File: config.mk
export PLATFORM = asap7
export DESIGN_NAME = switch_rr
export DESIGN_NICKNAME = d
export VERILOG_FILES = /design/src/rtl/switch_rr.sv
export SDC_FILE = /design/constraint.sdc
export NUM_CORES = 1
export LEC_CHECK = 0
export BUFFER_PORTS_ARGS = -buffer_cell BUFx2_ASAP7_75t_R
export CAP_MARGIN = 40
export CORE_UTILIZATION = 46
export CORNER = WC
export CTS_BUF_LIST = BUFx8_ASAP7_75t_R
export DETAILED_ROUTE_END_ITERATION = 6
export PLACE_DENSITY_LB_ADDON = 0.05
export SYNTH_ARGS = -nofsm -noshare
export SYNTH_HDL_FRONTEND = slang
export SYNTH_SLANG_ARGS = --single-unit
File: constraint.sdc
# times in ps, capacitances in fF
create_clock -name clk -period 990 [get_ports clk]
set_input_delay 49.5 -clock clk [delete_from_list [all_inputs] [get_ports clk]]
set_output_delay 49.5 -clock clk [all_outputs]
set_load 3 [all_outputs]
File: src/rtl/switch_rr.sv
// NPORT x NPORT crossbar with a round-robin arbiter per output and wormhole locking.
// An output stays held by one input from a packet's head flit through its tail flit.
module switch_rr #(
    parameter int DATA_W = 8,
    parameter int NPORT  = 5,
    parameter int SEL_W  = 3
) (
    input  logic                    clk,
    input  logic                    rst,
    input  logic [NPORT*DATA_W-1:0] In,
    input  logic [NPORT*SEL_W-1:0]  request,
    input  logic [NPORT-1:0]        tail,
    input  logic [NPORT-1:0]        full,
    output logic [NPORT*DATA_W-1:0] Out,
    output logic [NPORT-1:0]        valid,
    output logic [NPORT-1:0]        grant
);

    // Handshake: input i's flit is consumed at the next rising edge exactly when
    // grant[i]=1; output o moves a flit only while full[o]=0, and valid[o] marks
    // the cycle after that transfer.

    logic [DATA_W-1:0] in_flit [NPORT];
    logic [SEL_W-1:0]  req_sel [NPORT];
    logic [NPORT-1:0]  req_mat [NPORT];

    logic [NPORT-1:0]  lock_q, lock_d;
    logic [SEL_W-1:0]  owner_q [NPORT];
    logic [SEL_W-1:0]  owner_d [NPORT];
    logic [SEL_W-1:0]  ptr_q   [NPORT];
    logic [SEL_W-1:0]  ptr_d   [NPORT];
    logic [DATA_W-1:0] out_q   [NPORT];
    logic [DATA_W-1:0] out_d   [NPORT];
    logic [NPORT-1:0]  valid_q, valid_d;

    logic [NPORT-1:0]  win_vld;
    logic [SEL_W-1:0]  win_idx [NPORT];

    for (genvar g = 0; g < NPORT; g++) begin : g_port
        assign in_flit[g]                 = In[g*DATA_W +: DATA_W];
        assign req_sel[g]                 = request[g*SEL_W +: SEL_W];
        assign Out[g*DATA_W +: DATA_W]    = out_q[g];
    end

    assign valid = valid_q;

    // req_mat[o][i]: input i targets output o; codes >= NPORT match nothing.
    always_comb begin
        for (int o = 0; o < NPORT; o++) begin
            for (int i = 0; i < NPORT; i++) begin
                req_mat[o][i] = (int'(req_sel[i]) == o);
            end
        end
    end

    // Arbitration: a locked output only serves its owner; otherwise scan from ptr.
    // The downward scan lets the lowest offset from ptr win by overwriting.
    always_comb begin
        int idx;
        idx = 0;
        for (int o = 0; o < NPORT; o++) begin
            win_vld[o] = 1'b0;
            win_idx[o] = '0;
            if (!full[o]) begin
                if (lock_q[o]) begin
                    win_vld[o] = req_mat[o][owner_q[o]];
                    win_idx[o] = owner_q[o];
                end else begin
                    for (int k = NPORT - 1; k >= 0; k--) begin
                        idx = int'(ptr_q[o]) + k;
                        if (idx >= NPORT) begin
                            idx = idx - NPORT;
                        end
                        if (req_mat[o][idx]) begin
                            win_vld[o] = 1'b1;
                            win_idx[o] = SEL_W'(idx);
                        end
                    end
                end
            end
        end
    end

    // Next-state: data capture, pointer advance on heads, lock until tail.
    always_comb begin
        lock_d  = lock_q;
        valid_d = '0;
        for (int o = 0; o < NPORT; o++) begin
            owner_d[o] = owner_q[o];
            ptr_d[o]   = ptr_q[o];
            out_d[o]   = out_q[o];
            if (win_vld[o]) begin
                out_d[o]   = in_flit[win_idx[o]];
                valid_d[o] = 1'b1;
                if (!lock_q[o]) begin
                    ptr_d[o] = (win_idx[o] == SEL_W'(NPORT - 1)) ? '0 : win_idx[o] + 1'b1;
                end
                if (tail[win_idx[o]]) begin
                    lock_d[o] = 1'b0;
                end else begin
                    lock_d[o]  = 1'b1;
                    owner_d[o] = win_idx[o];
                end
            end
        end
    end

    always_ff @(posedge clk or negedge rst) begin
        if (!rst) begin
            lock_q  <= '0;
            valid_q <= '0;
            for (int o = 0; o < NPORT; o++) begin
                owner_q[o] <= '0;
                ptr_q[o]   <= '0;
                out_q[o]   <= '0;
            end
        end else begin
            lock_q  <= lock_d;
            valid_q <= valid_d;
            for (int o = 0; o < NPORT; o++) begin
                owner_q[o] <= owner_d[o];
                ptr_q[o]   <= ptr_d[o];
                out_q[o]   <= out_d[o];
            end
        end
    end

    // Each input targets at most one output, so at most one winner maps to each grant bit.
    always_comb begin
        grant = '0;
        for (int o = 0; o < NPORT; o++) begin
            if (win_vld[o]) begin
                grant[win_idx[o]] = 1'b1;
            end
        end
        if (!rst) begin
            grant = '0;
        end
    end

endmodule

Word level (Yosys, flattened, before mapping)
Cells that the tools add are included.

Input bits: 67. Bits in read-only memories: 0. Memories kept: 0. Bits in latches: 0. Register bits: 80. Memory bits (writable): 0.

Div/mod/pow operators: 0. Order comparisons: 70. Multiplexer cells: 286. Shifts and indexed selects: 0. Equal/unequal tests: 25. Reduce and logical (&&, ||, !) cells: 20. $add $sub $neg: 50. $mul: 0. Bitwise gates (word level): 19.

Operators by type and width (number): two-way mux 32 bit (75); less-than comparator 32 x 5 -> 1 bit (second input constant) (25); binary-select mux 8 bit (select 3 bit) (5); two-way mux 3 bit (40); two-way mux 1 bit (110); binary-select mux 1 bit (select 3 bit) (35); subtractor 4 x 3 -> 5 bit (second input constant) (20); greater-or-equal comparator 4 x 3 -> 1 bit (second input constant) (20); two-way mux 8 bit (10); == test 3 bit (second input constant) (20); adder 3 x 2 -> 4 bit (second input constant) (10); less-than comparator 3 x 4 -> 1 bit (second input constant) (10); two-way mux 5 bit (6); adder 3 x 1 -> 4 bit (second input constant) (5); adder 3 x 3 -> 4 bit (second input constant) (5); greater-or-equal comparator 4 bit (second input constant) (5); NOT 3 -> 4 bit (5); bitwise OR 5 bit (4); AND reduction 2 bit (10); subtractor 3 x 3 -> 4 bit (second input constant) (5); adder 3 x 1 -> 3 bit (second input constant) (5); demux 1 bit (select 3 bit) (5); == test 3 x 2 -> 1 bit (second input constant) (5); greater-or-equal comparator 3 x 1 -> 1 bit (second input constant) (5); 4 further kinds (25).

Logic depth before layout (Yosys ltp)
Gate-level depths: netlist of run 1.

Word-level depth: 29. Mapped depth: 16. Depth with buffers taken out: 14.

Worst setup path before layout of run 1
Ideal clock, no wire load.

Path kind: register to output. Start: register ptr_q[3] (netlist bit). End: output port grant[2]. Arrival: 754.1 ps. Cell stages (with the launch flop): 17. Data required time: 940.5 ps. Setup slack: 186.4 ps. Path through: DFFASRHQNx1 BUFx3 BUFx2 AND2x2 NAND2x1 NOR2x1 AO31x2 AO21x1 OR4x1 AO21x1 OA21x2 NAND2x1 INVx1 AND2x2 BUFx2 AO32x1 OA21x2.

Word-level cells in the longest chain between the ends: 24.

Ends and longest elaborated chain: from (decl) (line 30) `logic [SEL_W-1:0] ptr_q [NPORT];`; from (signal, indexed assignment) (line 122) `ptr_q[o] <= ptr_d[o];`; adder 3 x 3 -> 4 bit (line 70) `idx = int'(ptr_q[o]) + k;`; subtractor 4 x 3 -> 5 bit or greater-or-equal comparator 4 x 3 -> 1 bit (tied branches) (line 72, 71); two-way mux 32 bit (line 71) `if (idx >= NPORT) begin`; two-way mux 32 bit (line 65) `if (lock_q[o]) begin`; two-way mux 32 bit (line 64) `if (!full[o]) begin`; binary-select mux 1 bit (select 3 bit) (line 74) `if (req_mat[o][idx]) begin`; two-way mux 1 bit (not written as such) (2 in series) (line 74); two-way mux 3 bit (5 in series) (line 74); (+3 left out); logical AND 1 bit (not written as such) (line 133) `grant[win_idx[o]] = 1'b1;`; two-way mux 1 bit (not written as such) (line 133); demux 1 bit (select 3 bit) (line 133); bitwise OR 5 bit (no line); two-way mux 5 bit (*) (line 132) `if (win_vld[o]) begin`; bitwise OR 5 bit (no line); two-way mux 5 bit (*) (line 132); two-way mux 5 bit (*) (line 136) `if (!rst) begin`; to (decl) (line 16) `output logic [NPORT-1:0] grant`.

Mark *: on every way between the ends. The rest lies on a longest branch, timed or not. The select of a mux whose other input is x is not followed.

Worst setup path in the final report of run 1
Start: register ptr_q[8] (netlist bit). End: output port grant[3].

Word-level cells in the longest chain between the ends: 26.

Ends and longest elaborated chain (line): adder 3 x 3 -> 4 bit (70); subtractor 4 x 3 -> 5 bit or greater-or-equal comparator 4 x 3 -> 1 bit (tied branches) (72, 71); two-way mux 32 bit (71); two-way mux 32 bit (65); two-way mux 32 bit (64); binary-select mux 1 bit (select 3 bit) (74); two-way mux 1 bit (not written as such) (2 in series) (74); two-way mux 3 bit (5 in series) (74); (+5 left out); demux 1 bit (select 3 bit) (133); bitwise OR 5 bit (no line); two-way mux 5 bit (*) (132); bitwise OR 5 bit (no line); two-way mux 5 bit (*) (132); bitwise OR 5 bit (no line); two-way mux 5 bit (*) (132); two-way mux 5 bit (*) (136).

Marked as above.

==> flow_summary.yaml, run 1 <==
flow_run:
  cap_violations: 0
synthesis:
  yosys.area.top_type_share_pct: 19.8
  ys_types: 46
  synth_commonest_cells: "AO21x1 (165), INVx1 (112), AND2x2 (98)"
  ys_ff_latch: 80
  synth_most_common_cell: "AO21x1"
  ys_seq_area_share_pct: 19.8
  synthTopCellsByArea: "DFFASRHQNx1 (20%), AO21x1 (9.4%), AO221x1 (6.0%), AND2x2 (5.6%), AND3x1 (5.2%)"
  post_synth.cell_area_avg_um2: 0.116
  synth_warnings: 1
  synth_area_leader_cell: "DFFASRHQNx1"
  syn_inst: 1320
  netlist_area_um2: 153
  async_flop_share_pct: 100
  synth_flop_cell: "DFFASRHQNx1"
layout:
  diodes: 0
  nets: 1540
  areaGrowthSynthToFinish_pct: 9.32
  layout-drive-gt1-share_pct: 34.5
  fin_util_pct: 50.9
clock_network:
  ctsRootBufferMaster: "BUFx8"
  clock-sinks: 80
  cts_buffer_depth: 2
  cts_tree: "done"
  clk_pin_slew_ps: 27
  cts_buffers: 9
  h-tree-depth: 3
  clk_latency_ps: 81
sta:
  period_needed_ps: 963
  worst_slack_ps: 27.1
  maxSlewHeadroom_pct: 32.2
  min_period_over_period_pct: 97.3
  worst_pin_slew_ps: 217
  fin_worst_skew_ps: 5.48
  finalMaxSlewViolations: 0
  fmax_mhz: 1040
  tns_ps: 0
  setup_viol: 0
  rsz0062_at_grt: "no"
  finalHoldViolations: 0
worst_setup_path:
  crit_path_end_kind: "output pin"
  path_max_fanout: 17
  reg2reg_depth: 13
  crit_type: "reg2out"
  arrival_ps: 913
  timing.rr.start: "ptr_q[14]"
  crit_start: "ptr_q[8]"
  r2r_end: "owner_q[12]"
  r2r_slack_ps: 91
  worst_setup_path_start_kind: "register"
  crit_required_ps: 941
worst_hold_path:
  hp-class: "in2async"
floorplan:
  rows: 67
  die_w_um: 20.3
  core_area_um2: 329
  ios: 117
  die_y_um: 20.3
  die_area_um2: 410
  initial_core_util_pct: 46.6
place:
  place_hpwl_um: 3650
  gp_congestion: 0.612
  place_worst_setup_slack_ps: 78.9
  numPortBuffers: 116
grt:
  grt_max_degree: 45
  grt_usage_pct: 13.4
  grt_pass1_wl_um: 6920
  overflow: 0
  grt_pass1_vias: 11900
power_and_ir_drop:
  p_leak_nw: 1660
  powerDensity_nw_per_um2: 7480
  ir_drop_v: 0.00175
drt:
  viasPerCell: 8.91
  totalWireLength_um: 4690
  drc: 0
  wl_per_cell_um: 2.91
  drtAntennaViolNets: 0
  drtIter0Drc: 448
  via_count: 14400
  dr.pass1.iters: 6
status:
  status: "finished, final reports clean"
## metal layers
layer  wire length [µm]  GRT usage, %  vias up
M7                    0             0        -
M6                    0             0        0
M5                  114          2.50        0
M4                  543          2.63      114
M3                 2170          25.8     1192
M2                 1860          34.1     7904
M1                    -             -     5151
## repair_timing
item / CTS / global route
hold buffers: 1 / 0
endpoints found under the hold margin: 16 / 0
resized for setup: 2 / 3
endpoints found under the setup margin: 1 / 3
pin swaps: 0 / 1
setup buffers: 0 / 8
## placed cells by master, fill, tap and decap left out, types with 10 or more instances in the layout
cell type / count
AO21x1: 165
BUFx2: 150
INVx1: 111
AND2x2: 98
AND3x1: 91
NAND2x1: 82
DFFASRHQNx1: 80
TIEHIx1: 80
OA21x2: 72
AO221x1: 63
OR3x1: 52
NOR2x1: 51
OA211x2: 49
AO32x1: 38
OR2x2: 36
OAI21x1: 33
AOI21x1: 23
AND4x1: 18
OA22x2: 17
OR4x1: 15
XNOR2x2: 14
NOR3x1: 10
## sequential cells by signal, summed over array words and instances (netlist names)
register and count:
lock_q 5, owner_q 15, valid 5, ptr_q 15, Out 40
## worst max path at each step
stage	endpoint	depth (start not counted)
6_report	grant[3]	14
5_1_grt	grant[3]	14
4_1_cts	grant[0]	13
3_5_place_dp	grant[3]	13
3_3_place_gp	grant[3]	13
2_1_floorplan	grant[2]	16
## stage by stage
step | total power, mW | instance area [µm²] | hold slack (ps) | std cells
3_3_place_gp | 1.18 | 164 | 86.6 | 1586
5_1_grt | 1.30 | 168 | 17.1 | 1611
3_5_place_dp | 1.18 | 165 | 85.6 | 1587
2_1_floorplan | 1.06 | 157 | 21.3 | 1399
6_report | 1.25 | 168 | 14.4 | 1611
4_1_cts | 1.24 | 167 | 17.3 | 1603
## area by class of cell
class | count | area [µm²]
Tap cell | 134 | 3.91
Fill cell | 1876 | 162
Clock buffer | 9 | 1.57
Clock inverter | 6 | 0.554
Multi-Input combinational cell | 1031 | 111
Inverter | 115 | 5.09
Sequential cell | 80 | 30.3
Timing Repair Buffer | 156 | 11.6
Tie cell | 80 | 3.50
## logic make-up (layout without fill, tap and decap cells)
logic type / count (synthesis) / after routing / synth area share, %
compound gates: 533 / 533 / 41.5
simple gates: 475 / 475 / 28.5
buf+inv: 208 / 286 / 7.86
flops: 80 / 80 / 19.8
xor+xnor: 20 / 20 / 2.09
fa+ha+maj: 3 / 3 / 0.257
other cells: 1 / 80 / 0.0285
## worst max-delay path: stages (launching register included)
cell	delay [ps]
DFFASRHQNx1	104
BUFx2	76
XOR2x2	60
AND3x1	28
OR4x1	54
OA211x2	74
AND2x2	39
OA211x2	51
AO221x1	85
NAND2x2	61
NOR2x1	32
AO32x1	49
OR3x1	46
AND2x2	32
BUFx2	38
## where the power goes
group          switching (mW)  total, mW  internal [mW]
Clock                  0.0301     0.0570         0.0269
Combinational           0.541       1.03          0.487
Sequential             0.0366      0.168          0.131
Total                   0.608       1.25          0.645
Note: power is estimated with default switching activity, not from simulation.
==> run 2, diff against run 1 <==
==> constraint.sdc (replaced) <==
# times in ps, capacitances in fF
create_clock -name clk -period 990 [get_ports clk]
set_input_delay 49.5 -clock clk [delete_from_list [all_inputs] [get_ports clk]]
set_output_delay 49.5 -clock clk [all_outputs]
set_load 5 [all_outputs]
==> run 2 against run 1 <==
Effect of this change:
- fmax decreased by 0.35%
- final area increased by 0.43%
- critical path depth decreased by 2
- register-to-register slack got worse by 2 ps
- sequential power decreased by 3%
- clock-buffer cell count unchanged
- utilization increased by 0.22 points
- critical path type unchanged
- critical endpoint is now grant[4]
- largest cell class unchanged
==> flow_summary.yaml, run 2 (synthesis results as in run 1) <==
layout:
  fillers: 1900
  multiInputGateArea_um2: 111
  largest_reg_flops: 40
  diodes: 0
  most-common-layout-cells: "AO21x1 (165), BUFx2 (151), INVx1 (112)"
  finish.instance_area_um2: 168
  nets: 1546
  areaGrowthSynthToFinish_pct: 9.78
  layout-drive-gt1-share_pct: 34.7
  final_common_cell: "AO21x1"
  regArea_um2: 30.3
floorplan:
  die_w_um: 20.3
  ios: 117
  core_area_um2: 329
  die_y_um: 20.3
  die_area_um2: 410
  initial_core_util_pct: 46.6
  rows: 67
sta:
  finalMaxSlewViolations: 0
  period_needed_ps: 966
  fin_worst_skew_ps: 5.09
  maxSlewHeadroom_pct: 33.7
  fmax_mhz: 1030
  min_period_over_period_pct: 97.6
  finalHoldViolations: 0
  tns_ps: 0
  whs_ps: 15.4
  worst_pin_slew_ps: 212
  setup_viol: 0
worst_setup_path:
  arrival_ps: 917
  r2r_end: "owner_q[9]"
  crit_path_end_kind: "output pin"
  worst_setup_path_start_kind: "register"
  reg2reg_depth: 12
  path_max_fanout: 15
  crit_required_ps: 941
  r2r_slack_ps: 89
  timing.rr.start: "ptr_q[11]"
  crit_type: "reg2out"
clock_network:
  h-tree-depth: 3
  cts_buffers: 9
  clk_pin_slew_ps: 29
  clock-sinks: 80
  ctsRootBufferMaster: "BUFx8"
  cts_tree: "done"
  cts_buffer_depth: 2
  clk_latency_ps: 80
drt:
  dr.pass1.iters: 4
  m3WireLength_um: 2220
  totalWireLength_um: 4750
  via_count: 14400
  wl_per_cell_um: 2.94
  drtIter0Drc: 512
  drt-m2-wl_um: 1810
  viasPerCell: 8.89
  wl_m4_um: 592
  drc: 0
  drtAntennaViolNets: 0
power_and_ir_drop:
  powerDensity_nw_per_um2: 7600
  p_leak_nw: 1670
  ir_drop_v: 0.00200
  power_mw: 1.28
place:
  numPortBuffers: 116
  gp_congestion: 0.604
  placed_area_um2: 165
  place_hpwl_um: 3660
worst_hold_path:
  hp-class: "in2async"
grt:
  grt_pass1_wl_um: 6980
  grt_pass1_vias: 12000
  overflow: 0
  grt_max_degree: 48
  grt_usage_pct: 13.5
status:
  status: "finished, final reports clean"
flow_run:
  cap_violations: 0
==> run 2: cell count changes in the layout (fill, tap and decap cells not counted), sizes merged <==
cell,change
BUF,+6
INV,+1
==> run 2: area by class of cell <==
type / count / area share [%]
tie cells: 80 / 2.08
inverters: 115 / 3.02
repair buffers: 162 / 7.33
flip-flops and latches: 80 / 18.0
well taps: 134 / 2.32
clock inverters: 7 / 0.346
multi-input cells: 1031 / 66.0
clock buffers: 9 / 0.935
==> run 2: worst max-delay path by stage <==
stage               startpoint        to
finish               ptr_q[11]  grant[4]
global route          ptr_q[2]  grant[4]
CTS                   ptr_q[2]  grant[0]
global placement      ptr_q[6]  grant[3]
detailed placement    ptr_q[6]  grant[3]
floorplan             ptr_q[3]  grant[2]
==> run 2: report_power, final <==
| part | total, mW | internal (mW) | switching (mW) |
|---|---|---|---|
| logic | 1.06 | 0.492 | 0.563 |
| clock network | 0.0594 | 0.0270 | 0.0324 |
| registers | 0.163 | 0.131 | 0.0320 |
| total | 1.28 | 0.650 | 0.627 |
==> run 2: routing by layer <==
layer	global-route usage (%)	share of wire (%)
M2	33.6	38
M3	26.8	47
M4	2.86	12
M5	2.48	2.9
M6	0	0
M7	0	0
==> run 2: per-stage QoR <==
step | cells | setup WS, ps | util (%)
2_1_floorplan | 1399 | 180 | -
3_3_place_gp | 1585 | 83.5 | 50.0
3_5_place_dp | 1586 | 73.0 | 50.0
4_1_cts | 1608 | 3.38 | 50.8
5_1_grt | 1618 | -1.24 | 51.1
6_report | 1618 | 23.7 | 51.1
==> run 2: worst max-delay path: stages (launching register included) <==
cell         delay (ps)
DFFASRHQNx1         145
INVx1                94
OA21x2               70
AO21x1               40
OA33x2               65
NAND2x1              32
AND5x1               68
AO211x2              84
NOR3x1               41
BUFx2                54
AO221x1              51
OA21x2               40
BUFx2                43
==> run 2: repair_timing <==
| item | 4_1_cts | 5_1_grt |
|---|---|---|
| setup buffers | 5 | 10 |
| hold endpoints to repair | 5 | 0 |
| setup endpoints to repair | 1 | 4 |
| hold buffers | 1 | 0 |
| resized for setup | 1 | 4 |
==> run 3, diff against run 2 <==
--- a/config.mk
+++ b/config.mk
@@ -7,7 +7,7 @@
 export LEC_CHECK = 0
 export BUFFER_PORTS_ARGS = -buffer_cell BUFx2_ASAP7_75t_R
 export CAP_MARGIN = 40
-export CORE_UTILIZATION = 46
+export CORE_UTILIZATION = 53
 export CORNER = WC
 export CTS_BUF_LIST = BUFx8_ASAP7_75t_R
 export DETAILED_ROUTE_END_ITERATION = 6
==> run 3 against run 2 <==
Effect of this change:
- final cell count shrank 1.5%
- largest power group unchanged
- first-iteration DRC count is 12% higher
- wire length fell by 5.9%
- critical endpoint is now grant[3]
- largest cell class unchanged
==> flow_summary.yaml, run 3 (synthesis results as in run 1) <==
status:
  status: "finished, final reports clean"
drt:
  dr.pass1.iters: 4
  via_count: 14400
  drc: 0
  viasPerCell: 9.06
  drtAntennaViolNets: 0
  wl_per_cell_um: 2.81
  drtIter0Drc: 572
  totalWireLength_um: 4470
place:
  numPortBuffers: 116
  gp_congestion: 0.606
  place_hpwl_um: 3460
  place_inst: 1575
worst_setup_path:
  r2r_slack_ps: 95
  crit_required_ps: 941
  arrival_ps: 921
  r2r_end: "owner_q[7]"
  path_max_fanout: 11
  worst_setup_path_start_kind: "register"
  crit_type: "reg2out"
  reg2reg_depth: 13
  timing.rr.start: "ptr_q[8]"
  crit_path_end_kind: "output pin"
sta:
  period_needed_ps: 970
  maxSlewHeadroom_pct: 30.1
  tns_ps: 0
  setup_viol: 0
  finalMaxSlewViolations: 0
  finalHoldViolations: 0
  fmax_mhz: 1030
  min_period_over_period_pct: 98.0
  worst_pin_slew_ps: 224
  rsz0062_at_grt: "no"
  whs_ps: 12.1
  fin_worst_skew_ps: 5.95
power_and_ir_drop:
  p_int_mw: 0.642
  combinationalPowerShare_pct: 82.1
  powerDensity_nw_per_um2: 7590
  ir_drop_v: 0.00321
  swShare_pct: 49.3
  clkPwrFrac_pct: 4.9
  p_sw_mw: 0.625
  power_mw: 1.27
  pwr-share-seq_pct: 13.1
  p_leak_nw: 1650
layout:
  diodes: 0
  fin_util_pct: 58.8
  most-common-layout-cells: "AO21x1 (165), BUFx2 (140), INVx1 (112)"
  fillers: 1683
  final_common_cell: "AO21x1"
  largest_reg_flops: 40
  nets: 1531
  areaGrowthSynthToFinish_pct: 8.92
  layout-drive-gt1-share_pct: 34.0
  fin_cells: 1593
clock_network:
  clk_latency_ps: 81
  clk_pin_slew_ps: 29
  cts_buffer_depth: 2
  cts_tree: "done"
  cts_buffers: 9
  clock-sinks: 80
  h-tree-depth: 3
  ctsRootBufferMaster: "BUFx8"
grt:
  grt_pass1_wl_um: 6680
  overflow: 0
  grt_usage_pct: 14.5
  grt_pass1_vias: 12000
  grt_max_degree: 53
floorplan:
  die_w_um: 19.0
  die_y_um: 19.0
  ios: 117
  die_area_um2: 361
  core_area_um2: 284
  initial_core_util_pct: 54.0
  rows: 62
worst_hold_path:
  hp-class: "in2async"
flow_run:
  cap_violations: 0
## run 3: cell type report
type / count / area, µm² / share of cell area (%)
flip-flops and latches: 80 / 30.3 / 18.2
tie cells: 80 / 3.50 / 2.10
multi-input cells: 1031 / 111 / 66.4
repair buffers: 147 / 11.0 / 6.57
inverters: 115 / 5.07 / 3.04
well taps: 124 / 3.62 / 2.16
clock buffers: 9 / 1.57 / 0.943
clock inverters: 7 / 0.977 / 0.585
## run 3: metal layers
layer / vias up / GRT usage, % / routed length [µm]
M3: 1405 / 28.1 / 2060
M7: - / 0 / 0
M6: 0 / 0 / 0
M2: 7744 / 36.2 / 1610
M5: 0 / 3.45 / 150
M4: 142 / 2.81 / 649
M1: 5134 / - / -
## run 3: stage by stage
step | area, µm² | setup WS, ps
floorplan | 157 | 180
global placement | 164 | 103
detailed placement | 164 | 106
CTS | 167 | 13.6
global route | 167 | 1.15
finish | 167 | 19.8
## run 3: worst max path at each step
stage	cells past startpoint	endpoint	from	slack (ps)
finish	13	grant[3]	ptr_q[8]	20
CTS	13	grant[0]	ptr_q[1]	14
global placement	13	grant[0]	ptr_q[1]	103
detailed placement	13	grant[0]	ptr_q[1]	106
floorplan	16	grant[2]	ptr_q[3]	180
global route	14	grant[1]	ptr_q[13]	1
## run 3: power by group through the flow
| stage | combinational, mW | sequential [mW] | clock (mW) |
|---|---|---|---|
| 2_1_floorplan | 0.926 | 0.149 | 0 |
| 3_3_place_gp | 1.02 | 0.168 | 0 |
| 3_5_place_dp | 1.02 | 0.167 | 0 |
| 4_1_cts | 1.02 | 0.166 | 0.0623 |
| 5_1_grt | 1.08 | 0.168 | 0.0649 |
| 6_report | 1.04 | 0.166 | 0.0616 |
## run 3: what timing repair did
action,CTS,global route
resized for setup,0,3
endpoints found under the hold margin,31,0
endpoints found under the setup margin,0,4
hold buffers,1,0
setup buffers,0,1
## run 3: worst max-delay path, stage by stage (launching register included)
cell         delay (ps)
DFFASRHQNx1         150
INVx1                75
OA21x2               55
OR4x1                62
OA211x2              75
AND2x2               39
OA211x2              51
AO221x1              84
NAND2x1              41
NOR2x1               29
AO32x1               55
OR3x1                48
AND2x2               30
BUFx2                43
